### src/rtl/pulse_gen_ctrl_if.sv
// pulse_gen_ctrl_if: UART line pair between a host and the pulse generator.
//   RS232_Rx : host -> generator serial line, 8N1, idle high
//   RS232_Tx : generator -> host serial line, 8N1, idle high
//   master   : host side (drives RS232_Rx)
//   slave    : generator side (drives RS232_Tx)
interface pulse_gen_ctrl_if;
    logic RS232_Rx;
    logic RS232_Tx;
    modport master (output RS232_Rx, input RS232_Tx);
    modport slave (input RS232_Rx, output RS232_Tx);
endinterface

### src/rtl/pulse_gen_ctrl.sv
// pulse_gen_ctrl: UART-programmable two-pulse sequence generator.
//   clk_pll        : system clock, all logic on its rising edge
//   resetn         : synchronous active-low reset
//   clk            : board oscillator, pin compatibility only
//   uart           : RS232_Rx in / RS232_Tx out (5-byte write commands, 1-byte echo)
//   Pulse/P3/P4    : first|second pulse, first pulse, second pulse
//   Sync/P2/FM     : period marker, blanking window, CONTROL[2]
//   J1_4..J1_10    : debug taps; J4_3..J4_9 tied low
module pulse_gen_ctrl #(
    parameter int CLKS_PER_BIT = 868,
    parameter int SYNC_W = 50,
    parameter int BYTE_TIMEOUT = 1000000,
    parameter logic [31:0] PERIOD_INIT = 32'd100000
) (
    input  logic clk_pll,
    input  logic resetn,
    input  logic clk,
    pulse_gen_ctrl_if.slave uart,
    output logic Pulse,
    output logic Sync,
    output logic FM,
    output logic P2,
    output logic P3,
    output logic P4,
    output logic J1_4,
    output logic J1_5,
    output logic J1_6,
    output logic J1_7,
    output logic J1_8,
    output logic J1_9,
    output logic J1_10,
    output logic J4_3,
    output logic J4_4,
    output logic J4_5,
    output logic J4_6,
    output logic J4_7,
    output logic J4_8,
    output logic J4_9
);
    localparam int CW = $clog2(CLKS_PER_BIT);
    localparam int TW = $clog2(BYTE_TIMEOUT + 1);
    localparam logic [CW-1:0] BIT_LAST = CW'(CLKS_PER_BIT - 1);
    localparam logic [CW-1:0] HALF_LAST = CW'(CLKS_PER_BIT / 2 - 1);
    localparam logic [TW-1:0] TIMEOUT = TW'(BYTE_TIMEOUT);
    localparam logic [31:0] SYNC_END = 32'(SYNC_W);

    typedef enum logic [1:0] {RX_IDLE, RX_START, RX_DATA, RX_STOP} rx_state_t;

    logic unused_clk;
    assign unused_clk = clk;

    logic rx_meta, rx_sync, rx_prev, rx_valid;
    rx_state_t rx_state;
    logic [CW-1:0] rx_cnt;
    logic [2:0] rx_bit;
    logic [7:0] rx_shift;

    always_ff @(posedge clk_pll) begin
        if (!resetn) begin
            rx_meta <= 1'b1;
            rx_sync <= 1'b1;
            rx_prev <= 1'b1;
            rx_valid <= 1'b0;
            rx_state <= RX_IDLE;
            rx_cnt <= '0;
            rx_bit <= '0;
            rx_shift <= '0;
        end else begin
            rx_meta <= uart.RS232_Rx;
            rx_sync <= rx_meta;
            rx_prev <= rx_sync;
            rx_valid <= 1'b0;
            case (rx_state)
                RX_IDLE: if (rx_prev && !rx_sync) begin
                    rx_state <= RX_START;
                    rx_cnt <= '0;
                end
                // a start bit that is high again at mid-bit was a glitch
                RX_START: if (rx_cnt == HALF_LAST) begin
                    rx_cnt <= '0;
                    rx_bit <= '0;
                    rx_state <= rx_sync ? RX_IDLE : RX_DATA;
                end else rx_cnt <= rx_cnt + 1'b1;
                RX_DATA: if (rx_cnt == BIT_LAST) begin
                    rx_cnt <= '0;
                    rx_shift <= {rx_sync, rx_shift[7:1]};
                    rx_bit <= rx_bit + 1'b1;
                    if (rx_bit == 3'd7) rx_state <= RX_STOP;
                end else rx_cnt <= rx_cnt + 1'b1;
                RX_STOP: if (rx_cnt == BIT_LAST) begin
                    rx_state <= RX_IDLE;
                    rx_valid <= rx_sync;
                end else rx_cnt <= rx_cnt + 1'b1;
            endcase
        end
    end

    logic [2:0] byte_cnt;
    logic [7:0] addr;
    logic [31:0] data;
    logic [TW-1:0] idle_cnt;
    logic cmd_done;

    // data bytes arrive LSB first, so shift each new byte in from the top
    always_ff @(posedge clk_pll) begin
        if (!resetn) begin
            byte_cnt <= '0;
            addr <= '0;
            data <= '0;
            idle_cnt <= '0;
            cmd_done <= 1'b0;
        end else begin
            cmd_done <= 1'b0;
            if (rx_valid) begin
                idle_cnt <= '0;
                if (byte_cnt == 3'd0) addr <= rx_shift;
                else data <= {rx_shift, data[31:8]};
                byte_cnt <= (byte_cnt == 3'd4) ? 3'd0 : byte_cnt + 1'b1;
                cmd_done <= (byte_cnt == 3'd4);
            end else if (byte_cnt != 3'd0) begin
                idle_cnt <= (idle_cnt == TIMEOUT) ? '0 : idle_cnt + 1'b1;
                if (idle_cnt == TIMEOUT) byte_cnt <= '0;
            end
        end
    end

    logic [31:0] period, p1w, delay, p2w, blank;
    logic en;

    always_ff @(posedge clk_pll) begin
        if (!resetn) begin
            period <= PERIOD_INIT;
            p1w <= 32'd30;
            delay <= 32'd200;
            p2w <= 32'd60;
            blank <= 32'd100;
            en <= 1'b1;
            FM <= 1'b0;
        end else if (cmd_done) begin
            case (addr)
                8'd0: period <= data;
                8'd1: p1w <= data;
                8'd2: delay <= data;
                8'd3: p2w <= data;
                8'd4: blank <= data;
                8'd5: begin
                    en <= data[0];
                    FM <= data[2];
                end
                default: ;
            endcase
        end
    end

    logic tx_busy, tx_line;
    logic [CW-1:0] tx_cnt;
    logic [3:0] tx_n;
    logic [8:0] tx_shift;

    // tx_shift carries data then the stop bit; echoes arriving while busy are dropped
    always_ff @(posedge clk_pll) begin
        if (!resetn) begin
            tx_busy <= 1'b0;
            tx_line <= 1'b1;
            tx_cnt <= '0;
            tx_n <= '0;
            tx_shift <= '1;
        end else if (!tx_busy) begin
            if (cmd_done) begin
                tx_busy <= 1'b1;
                tx_line <= 1'b0;
                tx_cnt <= '0;
                tx_n <= '0;
                tx_shift <= {1'b1, (addr <= 8'd5) ? addr : 8'hFF};
            end
        end else if (tx_cnt == BIT_LAST) begin
            tx_cnt <= '0;
            tx_n <= tx_n + 1'b1;
            if (tx_n == 4'd9) tx_busy <= 1'b0;
            else begin
                tx_line <= tx_shift[0];
                tx_shift <= {1'b1, tx_shift[8:1]};
            end
        end else tx_cnt <= tx_cnt + 1'b1;
    end

    assign uart.RS232_Tx = tx_line;

    logic [31:0] c, s_period, s_p1w, s_delay, s_p2w, s_blank;
    logic s_en;
    logic [31:0] cur_period, cur_p1w, cur_delay, cur_p2w, cur_blank;
    logic cur_en, run, p3_hit, p4_hit;
    logic [33:0] cc, p4_lo, p4_hi, p2_hi;

    // at c==0 the live registers are the values being latched, so use them directly
    always_comb begin
        cur_period = (c == 32'd0) ? period : s_period;
        cur_p1w = (c == 32'd0) ? p1w : s_p1w;
        cur_delay = (c == 32'd0) ? delay : s_delay;
        cur_p2w = (c == 32'd0) ? p2w : s_p2w;
        cur_blank = (c == 32'd0) ? blank : s_blank;
        cur_en = (c == 32'd0) ? en : s_en;
        run = cur_en && (cur_period != 32'd0);
        cc = {2'b00, c};
        p4_lo = {2'b00, cur_p1w} + {2'b00, cur_delay};
        p4_hi = p4_lo + {2'b00, cur_p2w};
        p2_hi = p4_hi + {2'b00, cur_blank};
        p3_hit = cc < {2'b00, cur_p1w};
        p4_hit = (cc >= p4_lo) && (cc < p4_hi);
    end

    always_ff @(posedge clk_pll) begin
        if (!resetn) begin
            c <= '0;
            s_period <= PERIOD_INIT;
            s_p1w <= 32'd30;
            s_delay <= 32'd200;
            s_p2w <= 32'd60;
            s_blank <= 32'd100;
            s_en <= 1'b1;
            Sync <= 1'b0;
            P3 <= 1'b0;
            P4 <= 1'b0;
            Pulse <= 1'b0;
            P2 <= 1'b0;
        end else begin
            s_period <= cur_period;
            s_p1w <= cur_p1w;
            s_delay <= cur_delay;
            s_p2w <= cur_p2w;
            s_blank <= cur_blank;
            s_en <= cur_en;
            c <= (!run || c == cur_period - 32'd1) ? 32'd0 : c + 32'd1;
            Sync <= run && (c < SYNC_END);
            P3 <= run && p3_hit;
            P4 <= run && p4_hit;
            Pulse <= run && (p3_hit || p4_hit);
            P2 <= run && (cc < p2_hi);
        end
    end

    assign J1_4 = rx_sync;
    assign J1_5 = Pulse;
    assign J1_6 = Sync;
    assign J1_7 = P2;
    assign J1_8 = tx_line;
    assign J1_9 = s_en;
    assign J1_10 = 1'b0;
    assign {J4_3, J4_4, J4_5, J4_6, J4_7, J4_8, J4_9} = '0;
endmodule

### src/flat_wrapper.sv
// flat-port wrapper written by rule: the top's interface ports become plain ports
module pulse_gen_ctrl_flat 
#(
    parameter int CLKS_PER_BIT = 868,
    parameter int SYNC_W = 50,
    parameter int BYTE_TIMEOUT = 1000000,
    parameter logic [31:0] PERIOD_INIT = 32'd100000
)
  (clk_pll, resetn, clk, Pulse, Sync, FM, P2, P3, P4, J1_4, J1_5, J1_6, J1_7, J1_8, J1_9, J1_10, J4_3, J4_4, J4_5, J4_6, J4_7, J4_8, J4_9, uart_RS232_Rx, uart_RS232_Tx);
  pulse_gen_ctrl_if uart_i ();
  input  logic clk_pll;
  input  logic resetn;
  input  logic clk;
  output logic Pulse;
  output logic Sync;
  output logic FM;
  output logic P2;
  output logic P3;
  output logic P4;
  output logic J1_4;
  output logic J1_5;
  output logic J1_6;
  output logic J1_7;
  output logic J1_8;
  output logic J1_9;
  output logic J1_10;
  output logic J4_3;
  output logic J4_4;
  output logic J4_5;
  output logic J4_6;
  output logic J4_7;
  output logic J4_8;
  output logic J4_9;
  input wire logic [$bits(uart_i.RS232_Rx)-1:0] uart_RS232_Rx;
  output wire logic [$bits(uart_i.RS232_Tx)-1:0] uart_RS232_Tx;
  assign uart_i.RS232_Rx = uart_RS232_Rx;
  assign uart_RS232_Tx = uart_i.RS232_Tx;
  pulse_gen_ctrl #(.CLKS_PER_BIT(CLKS_PER_BIT), .SYNC_W(SYNC_W), .BYTE_TIMEOUT(BYTE_TIMEOUT), .PERIOD_INIT(PERIOD_INIT)) u_core (.clk_pll(clk_pll), .resetn(resetn), .clk(clk), .uart(uart_i), .Pulse(Pulse), .Sync(Sync), .FM(FM), .P2(P2), .P3(P3), .P4(P4), .J1_4(J1_4), .J1_5(J1_5), .J1_6(J1_6), .J1_7(J1_7), .J1_8(J1_8), .J1_9(J1_9), .J1_10(J1_10), .J4_3(J4_3), .J4_4(J4_4), .J4_5(J4_5), .J4_6(J4_6), .J4_7(J4_7), .J4_8(J4_8), .J4_9(J4_9));
endmodule
### config.mk
export PLATFORM = ihp-sg13g2
export DESIGN_NAME = pulse_gen_ctrl_flat
export DESIGN_NICKNAME = d
export VERILOG_FILES = /design/src/rtl/pulse_gen_ctrl_if.sv /design/src/rtl/pulse_gen_ctrl.sv /design/src/flat_wrapper.sv
export SDC_FILE = /design/constraint.sdc
export NUM_CORES = 1
export LEC_CHECK = 0
export ABC_AREA = 1
export BUFFER_PORTS_ARGS = -buffer_cell sg13g2_buf_2
export CAP_MARGIN = 20
export CORE_MARGIN = 22
export CORE_UTILIZATION = 50
export CTS_CLUSTER_DIAMETER = 80
export DETAILED_ROUTE_END_ITERATION = 7
export GPL_TIMING_DRIVEN = 0
export PLACE_DENSITY = 0.67
export SYNTH_ARGS = -nofsm -noshare
export SYNTH_HDL_FRONTEND = slang
export SYNTH_SLANG_ARGS = --single-unit
### constraint.sdc
create_clock -name clk_pll -period 4.87 [get_ports clk_pll]
set_input_delay 0.7305 -clock clk_pll [delete_from_list [all_inputs] [get_ports clk_pll]]
set_output_delay 0.7305 -clock clk_pll [all_outputs]
set_load 0.005 [all_outputs]
### ihp-sg13g2_excerpts/config.mk
# Some lines of ihp-sg13g2/config.mk
# A value set with ?= is a default, which the design's own settings replace.
export DONT_USE_CELLS += \
sg13g2_lgcp_1 \
sg13g2_sighold \
sg13g2_slgcp_1 \
sg13g2_dfrbp_2
export IO_PLACER_V ?= Metal2
export IO_PLACER_H ?= Metal3
export MIN_ROUTING_LAYER    ?= Metal2
export MAX_ROUTING_LAYER    ?= Metal5
### ihp-sg13g2_excerpts/tech.lef
# Some lines of ihp-sg13g2/lef/sg13g2_tech.lef
LAYER Metal2
  TYPE ROUTING ;
  DIRECTION VERTICAL ;
  PITCH 0.48 ;
  WIDTH 0.20 ;
END Metal2
LAYER Metal3
  TYPE ROUTING ;
  DIRECTION HORIZONTAL ;
  PITCH 0.42 ;
  WIDTH 0.20 ;
END Metal3
LAYER Metal4
  TYPE ROUTING ;
  DIRECTION VERTICAL ;
  PITCH 0.48 ;
  WIDTH 0.20 ;
END Metal4
LAYER Metal5
  TYPE ROUTING ;
  DIRECTION HORIZONTAL ;
  PITCH 0.42 ;
  WIDTH 0.20 ;
END Metal5
# Some lines of ihp-sg13g2/lef/sg13g2_stdcell.lef
SITE CoreSite
  CLASS CORE ;
  SIZE 0.48 BY 3.78 ;
END CoreSite
### ihp-sg13g2_excerpts/setRC.tcl
# Some lines of ihp-sg13g2/setRC.tcl
# Resistance in kohm and capacitance in pF, per um of wire. Final timing uses extracted values instead.
set_layer_rc -layer Metal2 -resistance 2.53519E-03 -capacitance 1.69121E-04
set_layer_rc -layer Metal3 -resistance 1.54329E-03 -capacitance 1.82832E-04
set_layer_rc -layer Metal4 -resistance 6.31424E-04 -capacitance 1.66454E-04
set_layer_rc -layer Metal5 -resistance 6.84051E-04 -capacitance 8.57431E-05
set_wire_rc -signal -resistance 2.07259E-03 -capacitance 1.73072E-04
set_wire_rc -clock -resistance 2.48603E-03 -capacitance 1.44812E-04
### ihp-sg13g2_excerpts/cells.lib
/* An excerpt, not the whole library; the values are those that the flow read. Cells: for some kinds
   of gate, the type with the most instances after synthesis of run 1. Some cells of the worst setup
   path after layout of run 1 are included. Delay tables are given for some arcs of that path, cut
   to the rows and columns near its slews and loads. The other tables are samples, cut to their
   first index points. Other cells, attributes and tables are omitted. */
/* ihp-sg13g2/lib/sg13g2_stdcell_typ_1p20V_25C.lib */
library (sg13g2_stdcell_typ_1p20V_25C) {
  delay_model : table_lookup;
  capacitive_load_unit (1,pf);
  leakage_power_unit : "1pW";
  time_unit : "1ns";
  voltage_unit : "1V";
  input_threshold_pct_fall : 50;
  input_threshold_pct_rise : 50;
  nom_temperature : 25;
  nom_voltage : 1.2;
  output_threshold_pct_fall : 50;
  output_threshold_pct_rise : 50;
  slew_lower_threshold_pct_fall : 20;
  slew_lower_threshold_pct_rise : 20;
  slew_upper_threshold_pct_fall : 80;
  slew_upper_threshold_pct_rise : 80;
  operating_conditions (sg13g2_stdcell_typ_1p20V_25C) {
    process : 1;
    temperature : 25;
    voltage : 1.2;
  }
  power_lut_template (POWER_7x7ds1) {
    variable_1 : input_transition_time;
    variable_2 : total_output_net_capacitance;
  }
  lu_table_template (TIMING_DELAY_7x7ds1) {
    variable_1 : input_net_transition;
    variable_2 : total_output_net_capacitance;
  }
  power_lut_template (passive_POWER_7x1ds1) {
    variable_1 : input_transition_time;
  }
  cell (sg13g2_a21oi_1) {
    area : 9.072;
    cell_leakage_power : 114.477;
    pin (Y) {
      direction : "output";
      function : "!((A1*A2)+B1)";
    }
    pin (A1) {
      direction : "input";
      capacitance : 0.00301392;
      rise_capacitance : 0.00298592;
      fall_capacitance : 0.00304192;
    }
    pin (A2) {
      direction : "input";
      capacitance : 0.00304949;
      rise_capacitance : 0.00309582;
      fall_capacitance : 0.00300316;
    }
    pin (B1) {
      direction : "input";
      capacitance : 0.00287829;
      rise_capacitance : 0.0029488;
      fall_capacitance : 0.00280779;
    }
  }
  cell (sg13g2_buf_1) {
    area : 7.2576;
    pin (X) {
      direction : "output";
      function : "A";
      timing () {
        related_pin : "A";
        timing_sense : positive_unate;
        timing_type : combinational;
        cell_rise (TIMING_DELAY_7x7ds1) {
          index_1 ("0.0186, 0.0966");
          index_2 ("0.001, 0.0234, 0.039");
          values ( \
            "0.0497009, 0.115315, 0.158891", \
            "0.0829743, 0.149228, 0.192875" \
          );
        }
      }
    }
    pin (A) {
      direction : "input";
      capacitance : 0.00226339;
      rise_capacitance : 0.00229273;
      fall_capacitance : 0.00223405;
    }
  }
  cell (sg13g2_dfrbpq_1) {
    area : 48.9888;
    cell_leakage_power : 510.516;
    pin (Q) {
      direction : "output";
      function : "IQ";
    }
    pin (CLK) {
      direction : "input";
      capacitance : 0.00276968;
      rise_capacitance : 0.00296935;
      fall_capacitance : 0.00253673;
      internal_power () {
        rise_power (passive_POWER_7x1ds1) {
          index_1 ("0.0186, 0.0966, 0.174");
          values ( \
            "0.0110468, 0.0106605, 0.0106869" \
          );
        }
      }
    }
    pin (D) {
      direction : "input";
      capacitance : 0.00141962;
      rise_capacitance : 0.00140953;
      fall_capacitance : 0.00142972;
    }
    pin (RESET_B) {
      direction : "input";
      capacitance : 0.00508666;
      rise_capacitance : 0.00509659;
      fall_capacitance : 0.00507838;
    }
    ff (IQ,IQN) {
      clear : "RESET_B'";
      clocked_on : "CLK";
      next_state : "D";
    }
  }
  cell (sg13g2_dfrbpq_2) {
    area : 50.8032;
    pin (Q) {
      direction : "output";
      function : "IQ";
      timing () {
        related_pin : "CLK";
        timing_sense : non_unate;
        timing_type : rising_edge;
        cell_fall (TIMING_DELAY_7x7ds1) {
          index_1 ("0.0186, 0.0966");
          index_2 ("0.001, 0.0468");
          values ( \
            "0.166796, 0.229169", \
            "0.204373, 0.266674" \
          );
        }
      }
    }
    pin (CLK) {
      direction : "input";
      capacitance : 0.00277906;
      rise_capacitance : 0.00297907;
      fall_capacitance : 0.00254571;
    }
    pin (D) {
      direction : "input";
      capacitance : 0.00142328;
      rise_capacitance : 0.00141333;
      fall_capacitance : 0.00143324;
    }
    pin (RESET_B) {
      direction : "input";
      capacitance : 0.00513072;
      rise_capacitance : 0.00514108;
      fall_capacitance : 0.00512209;
    }
    ff (IQ,IQN) {
      clear : "RESET_B'";
      clocked_on : "CLK";
      next_state : "D";
    }
  }
  cell (sg13g2_nand2_1) {
    area : 7.2576;
    cell_leakage_power : 81.2456;
    pin (Y) {
      direction : "output";
      function : "!(A*B)";
    }
    pin (A) {
      direction : "input";
      capacitance : 0.00288593;
      rise_capacitance : 0.00292764;
      fall_capacitance : 0.00284422;
    }
    pin (B) {
      direction : "input";
      capacitance : 0.00297812;
      rise_capacitance : 0.00309603;
      fall_capacitance : 0.0028602;
    }
  }
  cell (sg13g2_nand3_1) {
    area : 9.072;
    pin (Y) {
      direction : "output";
      function : "!(A*B*C)";
      timing () {
        related_pin : "A";
        timing_sense : negative_unate;
        timing_type : combinational;
        cell_rise (TIMING_DELAY_7x7ds1) {
          index_1 ("0.0966, 0.174, 0.3294, 0.6408");
          index_2 ("0.001, 0.0234");
          values ( \
            "0.0492942, 0.132368", \
            "0.0610425, 0.166523", \
            "0.0764684, 0.219743", \
            "0.093772, 0.296743" \
          );
        }
      }
    }
    pin (A) {
      direction : "input";
      capacitance : 0.00287977;
      rise_capacitance : 0.00291574;
      fall_capacitance : 0.0028438;
    }
    pin (B) {
      direction : "input";
      capacitance : 0.00300949;
      rise_capacitance : 0.00311491;
      fall_capacitance : 0.00290407;
    }
    pin (C) {
      direction : "input";
      capacitance : 0.00297917;
      rise_capacitance : 0.00310025;
      fall_capacitance : 0.00285809;
    }
  }
  cell (sg13g2_nor2_1) {
    area : 7.2576;
    cell_leakage_power : 82.9235;
    pin (Y) {
      direction : "output";
      function : "!(A+B)";
      internal_power () {
        related_pin : "B";
        rise_power (POWER_7x7ds1) {
          index_1 ("0.0186, 0.0966, 0.174");
          index_2 ("0.001, 0.0234, 0.039");
          values ( \
            "0.00214703, 0.00254861, 0.00255102", \
            "0.00206685, 0.00230515, 0.00233929", \
            "0.00221496, 0.00228389, 0.00230219" \
          );
        }
      }
    }
    pin (A) {
      direction : "input";
      capacitance : 0.00304068;
      rise_capacitance : 0.00301218;
      fall_capacitance : 0.00306918;
    }
    pin (B) {
      direction : "input";
      capacitance : 0.00291906;
      rise_capacitance : 0.00299277;
      fall_capacitance : 0.00284534;
    }
  }
  cell (sg13g2_nor3_2) {
    area : 16.3296;
    pin (Y) {
      direction : "output";
      function : "!(A+B+C)";
      timing () {
        related_pin : "C";
        timing_sense : negative_unate;
        timing_type : combinational;
        cell_fall (TIMING_DELAY_7x7ds1) {
          index_1 ("0.0186, 0.0966");
          index_2 ("0.001, 0.0468, 0.078");
          values ( \
            "0.0219158, 0.0750388, 0.109612", \
            "0.0433905, 0.121461, 0.158881" \
          );
        }
      }
    }
    pin (A) {
      direction : "input";
      capacitance : 0.00575969;
      rise_capacitance : 0.00569391;
      fall_capacitance : 0.00582547;
    }
    pin (B) {
      direction : "input";
      capacitance : 0.0057518;
      rise_capacitance : 0.00575015;
      fall_capacitance : 0.00575344;
    }
    pin (C) {
      direction : "input";
      capacitance : 0.00557185;
      rise_capacitance : 0.00574315;
      fall_capacitance : 0.00540054;
    }
  }
}
Yosys cells after proc, flatten, opt, wreduce, memory -nomap -nowiden
Index checks and enable logic that the tools add are counted.
{ "word_totals": {"word_cells": 166, "reg_bits": 476, "out_inout_bits": 21} }
{ "classes": {"addsub": 11, "mux": 45, "n_bitwise": 2, "n_eq_ne": 24, "n_reduce_logical": 41, "order_cmp": 6} }
{ "ops": {"columns": ["cell", "count"], "rows": [
  ["$mux 32", 5],
  ["$mux 10", 7],
  ["$add 34x32->34", 2],
  ["$lt 32x34->1", 2],
  ["$pmux 10 s4", 1],
  ["$mux 9", 4],
  ["$ge 32x34->1", 1],
  ["$add 32x32->33", 1],
  ["$add 32x1->32 const B", 1],
  ["$eq 32x32->1", 1],
  ["$logic_not 32->1", 1],
  ["$lt 32x32->1", 1],
  ["$lt 32x6->1 const B", 1],
  ["$reduce_bool 32->1", 1],
  ["$sub 32x1->32 const B", 1],
  ["$reduce_and 2->1", 13],
  ["$add 10x1->10 const B", 2],
  ["$add 20x1->20 const B", 1],
  ["$eq 10x10->1 const B", 2],
  ["$eq 20x20->1 const B", 1],
  ["$mux 20", 1],
  ["$mux 3", 6],
  ["$eq 8x2->1 const B", 2],
  ["$eq 8x3->1 const B", 2],
  ["other kinds (29)", 69]
]} }

Depth between registers and ports, before layout
Gate-level depths: netlist of run 1.
{ "logic_depth": {"depth_word": 8, "mapped_depth": 64, "mapped_depth_nobuf": 62} }

Worst setup path after synthesis of run 1
OpenSTA, ideal clock, no wires.
{ "synth_timing": {"kind": "reg2reg", "start": "reg u_core.c[2]", "end": "reg u_core.c[30]", "setup_ns": 0.129, "path_slack_ns": 0.181, "stages_incl_launch_ff": 48, "t_arrival_ns": 4.561, "path_buffers": 24, "cell_sequence": "dfrbpq_1 buf_16 inv_16 nand3_1 nor2_2 buf_8 nand3_1 buf_8 buf_16 buf_16 buf_16 buf_16 buf_16 buf_16 buf_16 buf_16 buf_16 buf_2 [12 not listed] buf_2 nor2b_2 nand3_1 nor2_2 nand3_1 nand2b_1 nor2b_2 and2_2 nand2_2 nor2_1 xnor2_1 xnor2_1 nor3_1 nand3_1 nand3_1 buf_8 buf_8 nor3_1"} }
{ "synth_via": {"elab_chain_cells": 7} }
{ "synth_rtl": {"columns": ["element", "line", "source"], "rows": [
  ["start, declared", "pulse_gen_ctrl.sv:189", "logic [31:0] c, s_period, s_p1w, s_delay, s_p2w, s_blank;"],
  ["start signal, assigned", "pulse_gen_ctrl.sv:233", "c <= (!run || c == cur_period - 32'd1) ? 32'd0 : c + 32'd1;"],
  ["parallel branches: the longest is 7 deep, another holds $sub 32x1->32", null, null]
]} }
Parallel ways; which one is timed is not known.
A chain may end at the register's enable or synchronous reset.

Worst setup path in the final report of run 1
{ "layout_timing": {"start": "reg u_core.c[15]", "end": "reg u_core.c[22]"} }
Same word-level chain as after synthesis.

Cells and area after synthesis of run 1, for the excerpt's cell types
{ "synth_cells_by_type": {"columns": ["lib_cell", "count", "total_area_um2"], "rows": [
  ["nor2_1", 584, 4238.4],
  ["dfrbpq_1", 475, 23269.7],
  ["nand2_1", 473, 3432.8],
  ["a21oi_1", 387, 3510.9],
  ["buf_1", 152, 1103.2],
  ["nand3_1", 149, 1351.7],
  ["nor3_2", 17, 277.6],
  ["other types (32)", 1442, 14782.6],
  ["all cells", 3679, 51966.9]
]} }

Cell delays on the worst setup path of the routed design of run 1
With extracted wires. A load is pins plus wire; the timer also models wire resistance, so a delay can differ from the table's value at that load.
{ "layout_path_start": {"kind": "reg2reg", "launch_clock_arrival_ns": 0.3272} }
{ "layout_path_arcs": {"columns": ["lib_cell", "pins", "edge_in_out", "input_wire_delay_ns", "input_slew_ns", "load_pF", "arc_delay_ns"], "rows": [
  ["dfrbpq_2", "CLK->Q", "rise->fall", 0.0000, 0.0242, 0.0172, 0.1915],
  ["buf_16", "A->X", "fall->fall", 0.0001, 0.0391, 0.0246, 0.0770],
  ["buf_16", "A->X", "fall->fall", 0.0003, 0.0212, 0.0477, 0.0725],
  ["nor2_2", "B->Y", "fall->rise", 0.0008, 0.0245, 0.0184, 0.0860],
  ["nand2_2", "A->Y", "rise->fall", 0.0006, 0.0909, 0.0138, 0.0805],
  ["nor3_2", "A->Y", "fall->rise", 0.0003, 0.0620, 0.0340, 0.2312],
  ["nand3_1", "C->Y", "rise->fall", 0.0019, 0.2436, 0.0117, 0.1869],
  ["buf_8", "A->X", "fall->fall", 0.0002, 0.1329, 0.0240, 0.1201],
  ["buf_16", "A->X", "fall->fall", 0.0005, 0.0285, 0.0285, 0.0726],
  ["buf_16", "A->X", "fall->fall", 0.0008, 0.0215, 0.0267, 0.0690],
  ["buf_16", "A->X", "fall->fall", 0.0005, 0.0210, 0.0284, 0.0690],
  ["buf_16", "A->X", "fall->fall", 0.0008, 0.0212, 0.0283, 0.0692],
  ["[45 not listed]", null, null, null, null, null, null],
  ["nand3_1", "B->Y", "rise->fall", 0.0000, 0.0834, 0.0102, 0.1333],
  ["nor4_2", "D->Y", "fall->rise", 0.0002, 0.1140, 0.0088, 0.1381],
  ["nand4_1", "A->Y", "rise->fall", 0.0001, 0.1403, 0.0130, 0.1978],
  ["nor3_2", "C->Y", "fall->rise", 0.0002, 0.1826, 0.0041, 0.1006],
  ["nand3_1", "A->Y", "rise->fall", 0.0000, 0.0868, 0.0230, 0.2091],
  ["nand3_1", "A->Y", "fall->rise", 0.0008, 0.2088, 0.0118, 0.1196],
  ["buf_8", "A->X", "rise->rise", 0.0002, 0.0943, 0.0918, 0.1249],
  ["buf_8", "A->X", "rise->rise", 0.0034, 0.0603, 0.0244, 0.0852],
  ["buf_16", "A->X", "rise->rise", 0.0005, 0.0270, 0.0583, 0.0699],
  ["buf_16", "A->X", "rise->rise", 0.0055, 0.0291, 0.0607, 0.0724],
  ["buf_1", "A->X", "rise->rise", 0.0020, 0.0286, 0.0067, 0.0707],
  ["nor3_2", "C->Y", "rise->fall", 0.0000, 0.0364, 0.0033, 0.0298]
]} }
{ "layout_path_end": {"t_arrival_ns": 6.5029, "t_required_ns": 5.0988, "path_slack_ns": -1.4041} }

==> results by group, run 1 <==
Clocking
  • Clock sink total: 475
  • Root buffer cell: buf_16
  • # H-tree levels: 4
  • Hold buffer count at cts: 0
  • Cts bufs inserted: 80
  • Worst-path clk slew: roughly 20 ps
  • Clock tree from TritonCTS: built
  • Skew-Pair Late Insertion Delay: ~370 ps
  • Clock Path Buffers: 3

Synth
  • Netlist cell types: 39
  • Synth top area share: 0.448
  • Prevailing post-synth register cell: dfrbpq_1
  • Gate count after technology mapping: about 3700
  • Post-synthesis sequential area ratio: 0.448
  • Top-count cell post-synth: nor2_1
  • Synth top cells by count: 584 x nor2_1, 475 x dfrbpq_1, 473 x nand2_1
  • FF+latch count, synth: between 400 and 500
  • Avg Inst Size Synth: between 10 and 15 sq um
  • Yosys warnings: 1
  • Top post-synthesis cells by area: dfrbpq_1 45%, nor2_1 8.2%, a21oi_1 6.8%, nand2_1 6.6%, o21ai_1 5.8%
  • Synthesized cell area: roughly 52000 sq um
  • Post-synth top area cell: dfrbpq_1

Detailed routing
  • First drt pass iteration count: 5
  • Vias per inst: ~5.6
  • Initial detailed-routing violation count: about 1500
  • DRC violations left: 0
  • Wire length on Metal3: 59500 um
  • Metal4 wire len: between 5000 and 6000 um
  • DRT Wirelength: approximately 130000 um
  • Wire length on Metal2: 64700 um
  • Routed via count: ~26000
  • Final ANT Viol Nets: 0
  • Avg WL per Cell: approximately 28 um

Die
  • Ports: 25
  • CORE AREA: 103000 sq um
  • Tapcells: 0
  • DIE AREA: between 100000 and 150000 sq um
  • Die H: 366 um
  • Initial Utilization: 0.502
  • Die X-Extent: ~370 um
  • Row count: 85

Worst setup path
  • Crit path largest cell delay: around 230 ps
  • Crit-path max FO: 8
  • Largest delay share family, worst path: buffers and inverters
  • Type of origin of the critical path: flop
  • Worst path bufs/invs: a little over 50
  • Worst path required time: approximately 5000 ps
  • Worst setup EP type: flop
  • CP max stage cell: nor3_2
  • Crit path kind: flop to flop
  • Critical Path AT: 6500 ps
  • Most used cell, CP: buf_16

Global route
  • GRT overflow: 0
  • Largest net degree at the start of global routing: 17
  • First-pass GRT wire length: between 150000 and 200000 um
  • Initial antenna violation count: 0
  • Total track usage: 0.124
  • Vias in the first global route: between 20000 and 30000

Final layout
  • Share of cells above drive strength 1: 0.129
  • NumNets Final: 4645
  • Diode count: 0
  • Fillers: approximately 5400
  • Area delta synth->final: 25.3%

Timing
  • Slew margin rel.: 0.797
  • Final setup viols: 47
  • Post-layout minimum cycle time: 6270 ps
  • Max-fanout violation count: 1
  • Fin crit share: 1.29
  • Setup WS post-layout: -1400 ps
  • Hold_ws: roughly 290 ps
  • Final Max Tran Viols: 0
  • Unrepaired setup endpoints after global routing: yes
  • Final Skew: ~70 ps
  • Fmax: around 160 MHz
  • Final hold vios: 0
  • Worst slew pin tran: a little over 500 ps

Job
  • Max-Cap Viols: 0

Pwr
  • Max IR drop VDD: about 16000 uV
  • Power Density: 294 nW/um^2
  • Pwr Total: ~19 mW
  • LEAKAGE: around 2800 nW

Placed design
  • PortBufs: 14
  • Final HPWL DP: around 100000 um
  • Placer Congestion: ~0.47

Worst hold path
  • Worst Hold Class: flop to flop

Run status
  • Status: finished, violations left
  • Failing checks: max-fanout violations, negative setup slack
cell families after synthesis:
kind of cell | synth area share
xor gates and xnor gates | 0.0332
and+or+nand+nor | 0.258
other | 0.000279
buffers and inverters | 0.114
DFF | 0.448
AOI/OAI and AO/OA | 0.148
cell usage in the layout, fill, tap and decap left out, drive strengths merged:
cell	Yosys	final
a22oi	30	30
or2	5	5
nand3	149	149
dfrbpq	475	475
inv	409	417
nor4	20	20
nor3	86	86
nand4	13	13
o21ai	331	331
buf	228	711
a21oi	431	431
tielo	1	8
a221oi	9	9
nand2b	122	122
nand3b	8	8
xor2	25	25
nor2	604	604
and3	4	4
a21o	5	5
nor2b	66	66
xnor2	94	94
nand2	545	545
tiehi	1	475
and2	18	18
worst paths after layout:
path	slack (ps)	cells after the start	from	endpoint
hold reg to reg	290	1	u_core.rx_meta	u_core.J1_4
setup / recovery	-1400	68	u_core.c[15]	u_core.c[22]
setup reg to reg	-1400	68	u_core.c[15]	u_core.c[22]
hold / removal	290	1	u_core.rx_meta	u_core.J1_4
sequential cells by signal (all words and copies together) (netlist names), 4 cells and up:
name and count:
u_core.rx_cnt 10, u_core.idle_cnt 20, u_core.c 32, u_core.delay 32, u_core.rx_shift 8, u_core.blank 32
u_core.period 32, u_core.s_delay 32, u_core.addr 8, u_core.tx_shift 8, u_core.s_p2w 32, u_core.s_blank 32
u_core.p2w 32, u_core.data 32, u_core.tx_cnt 10, u_core.p1w 32, u_core.s_p1w 32, u_core.tx_n 4
u_core.s_period 32
worst reg2reg max path, delay by kind of cell (launching register included):
kind,cells,stage delay (ps)
xor+xnor,1,120
compound gates,1,80
flops,1,190
buf+inv,51,3820
simple gates,15,1970
per-layer routing:
metal	global-route usage	vias to the layer above	share of wire
Metal2	0.289	11800	0.50
Metal5	0	-	0.00040
Metal1	-	13600	-
Metal3	0.212	751	0.46
Metal4	0.00223	6	0.043
per-stage QoR:
stage	setup WS [ps]	instance area, sq um	utilization	instances	TNS, ps
6_report	-1400	65100	0.629	4651	-49530
5_1_grt	-1760	65100	0.629	4651	-65460
4_1_cts	-1290	63700	0.615	4556	-47400
3_5_place_dp	-9050	56700	0.548	4324	-784940
3_3_place_gp	-1710	55600	0.537	4174	-61160
2_1_floorplan	181	55500	-	4160	0
power by group:
part | total, mW | switching [mW] | internal (mW)
clock network | 3.79 | 1.29 | 2.50
registers | 5.71 | 0.0586 | 5.65
logic | 9.62 | 5.18 | 4.44
layout make-up:
cell class	count	area, sq um	area share
Multi-Input combinational cell	2565	23400	0.359
Sequential cell	475	23300	0.358
Timing Repair Buffer	404	4970	0.0763
Clock buffer	84	3790	0.0582
Buffer	223	3730	0.0573
Tie cell	483	3510	0.0538
Inverter	409	2410	0.0370
Clock inverter	8	58.1	0.000892
what timing repair did:
action | in CTS | in global routing
setup endpoints to repair | 155 | 59
hold endpoints to repair | 0 | 0
setup buffers | 143 | 109
resized for setup | 255 | 130
pin swaps | 50 | 74
Power figures use the tool's default switching activity.
==> run 2, diff against run 1 <==
CORE_MARGIN = 35   (was 22)
==> run 2 against run 1 <==
Compared with the run above:
- the flow still finishes with violations (max-fanout violations, negative setup slack)
- clock power about the same
- non-clock buffer count up 71
- via count up 2.1%
- highest routed layer unchanged
- final cell count up 1.5%
==> results by group, run 2 (synthesis results as in run 1) <==
Die
  • Ports: 25
  • CORE AREA: a little over 100000 sq um
  • Tapcells: 0
  • Die X-Extent: between 300 and 400 um
  • DIE AREA: 154000 sq um
  • Initial Utilization: 0.508
  • Die H: 392 um
  • Row count: 84

Detailed routing
  • Metal4 wire len: approximately 5500 um
  • Final ANT Viol Nets: 0
  • Wire length on Metal3: between 50000 and 60000 um
  • First drt pass iteration count: 5
  • Initial detailed-routing violation count: 1643
  • Avg WL per Cell: 27.6 um
  • DRT Wirelength: 131000 um
  • Routed via count: between 20000 and 30000
  • Vias per inst: ~5.7
  • DRC violations left: 0
  • Wire length on Metal2: ~65000 um

Timing
  • Unrepaired setup endpoints after global routing: yes
  • Max-fanout violation count: 1
  • Final Max Tran Viols: 0
  • Fin crit share: 1.28
  • Setup WS post-layout: -1340 ps
  • Hold_ws: around 270 ps
  • Final setup viols: 51
  • Worst slew pin tran: 491 ps
  • Slew margin rel.: 0.804
  • Post-layout minimum cycle time: roughly 6200 ps
  • Final hold vios: 0
  • Fmax: approximately 160 MHz
  • Setup TNS Final: -49310 ps
  • Final Skew: between 9 and 10 ps

Pwr
  • LEAKAGE: about 2700 nW
  • Power Density: slightly below 300 nW/um^2
  • Pwr Total: 19.4 mW
  • Max IR drop VDD: around 18000 uV

Final layout
  • Fillers: 5379
  • NumNets Final: approximately 4700
  • Fin area: approximately 65000 sq um
  • Area delta synth->final: 25.9%
  • Share of cells above drive strength 1: 0.132
  • Multi-input logic area: approximately 23000 sq um
  • Post-layout util: 0.640
  • Most frequent cells in the layout: 538 x nor2_1, 513 x buf_1, 475 x tiehi
  • Most common cell after layout, fill and taps aside: nor2_1
  • Diode count: 0
  • Register area: between 20000 and 25000 sq um

Global route
  • Vias in the first global route: between 20000 and 30000
  • Total track usage: 0.108
  • First-pass GRT wire length: 190000 um
  • Initial antenna violation count: 0
  • Largest net degree at the start of global routing: 17
  • GRT overflow: 0

Run status
  • Failing checks: max-fanout violations, negative setup slack
  • Status: finished, violations left

Worst setup path
  • Type of origin of the critical path: flop
  • CP max stage cell: nand3_1
  • Most used cell, CP: buf_16
  • Worst path required time: around 5100 ps
  • Worst setup EP type: flop
  • Critical Path AT: approximately 6400 ps
  • Crit-path max FO: 8
  • Crit path kind: flop to flop
  • Crit path largest cell delay: about 260 ps

Clocking
  • Skew-Pair Late Insertion Delay: around 330 ps
  • Clock Path Buffers: 3
  • Hold buffer count at cts: 0
  • Worst-path clk slew: ~20 ps
  • Root buffer cell: buf_16
  • Cts bufs inserted: 80
  • # H-tree levels: 4
  • Clock sink total: between 400 and 500
  • Clock tree from TritonCTS: built

Placed design
  • Final HPWL DP: roughly 100000 um
  • Placer Congestion: between 0.4 and 0.5
  • PortBufs: 14
  • Placed Area: approximately 57000 sq um

Worst hold path
  • Worst Hold Class: flop to flop

Job
  • Max-Cap Viols: 0
run 2: final timing paths:
check,start,end,slack [ps],cells past startpoint
min,u_core.rx_meta,u_core.J1_4,270,1
max reg2reg,u_core.c[26],u_core.c[20],-1340,72
min reg2reg,u_core.rx_meta,u_core.J1_4,270,1
max,u_core.c[26],u_core.c[20],-1340,72
run 2: per-layer routing:
| metal | vias to the layer above | part of all wire | track usage |
|---|---|---|---|
| Metal1 | 13800 | - | - |
| Metal2 | 12200 | 0.50 | 0.253 |
| Metal3 | 757 | 0.46 | 0.182 |
| Metal4 | 10 | 0.042 | 0.00132 |
| Metal5 | - | 0.00095 | 0 |
run 2: stage by stage:
stage	instances	setup WS (ps)
detailed placement	4324	-8960
floorplan	4160	181
global placement	4174	-1710
CTS	4639	-1320
global route	4722	-1650
finish	4722	-1340
run 2: area by class of cell:
type,count,area share
Multi-Input combinational cell,2565,0.358
Sequential cell,475,0.356
Timing Repair Buffer,480,0.0815
Clock buffer,87,0.0590
Buffer,218,0.0541
Tie cell,483,0.0536
Inverter,409,0.0369
Clock inverter,5,0.000472
run 2: where the power goes:
part	switching, mW	internal, mW	total (mW)
Sequential	0.0581	5.65	5.71
Combinational	5.31	4.58	9.90
Clock	1.28	2.54	3.82
run 2: worst max-delay path: cells and delay by family (launching register included):
| kind | cells | cell delay, ps |
|---|---|---|
| buffers and inverters | 59 | 4420 |
| and+or+nand+nor | 10 | 1140 |
| xor gates and xnor gates | 2 | 210 |
| DFF | 1 | 190 |
| AOI/OAI and AO/OA | 1 | 60 |
run 2: timing repair:
item	in CTS	in global routing
endpoints found under the setup margin	155	63
gates resized for setup	306	108
setup buffers	238	110
pin swaps	87	97
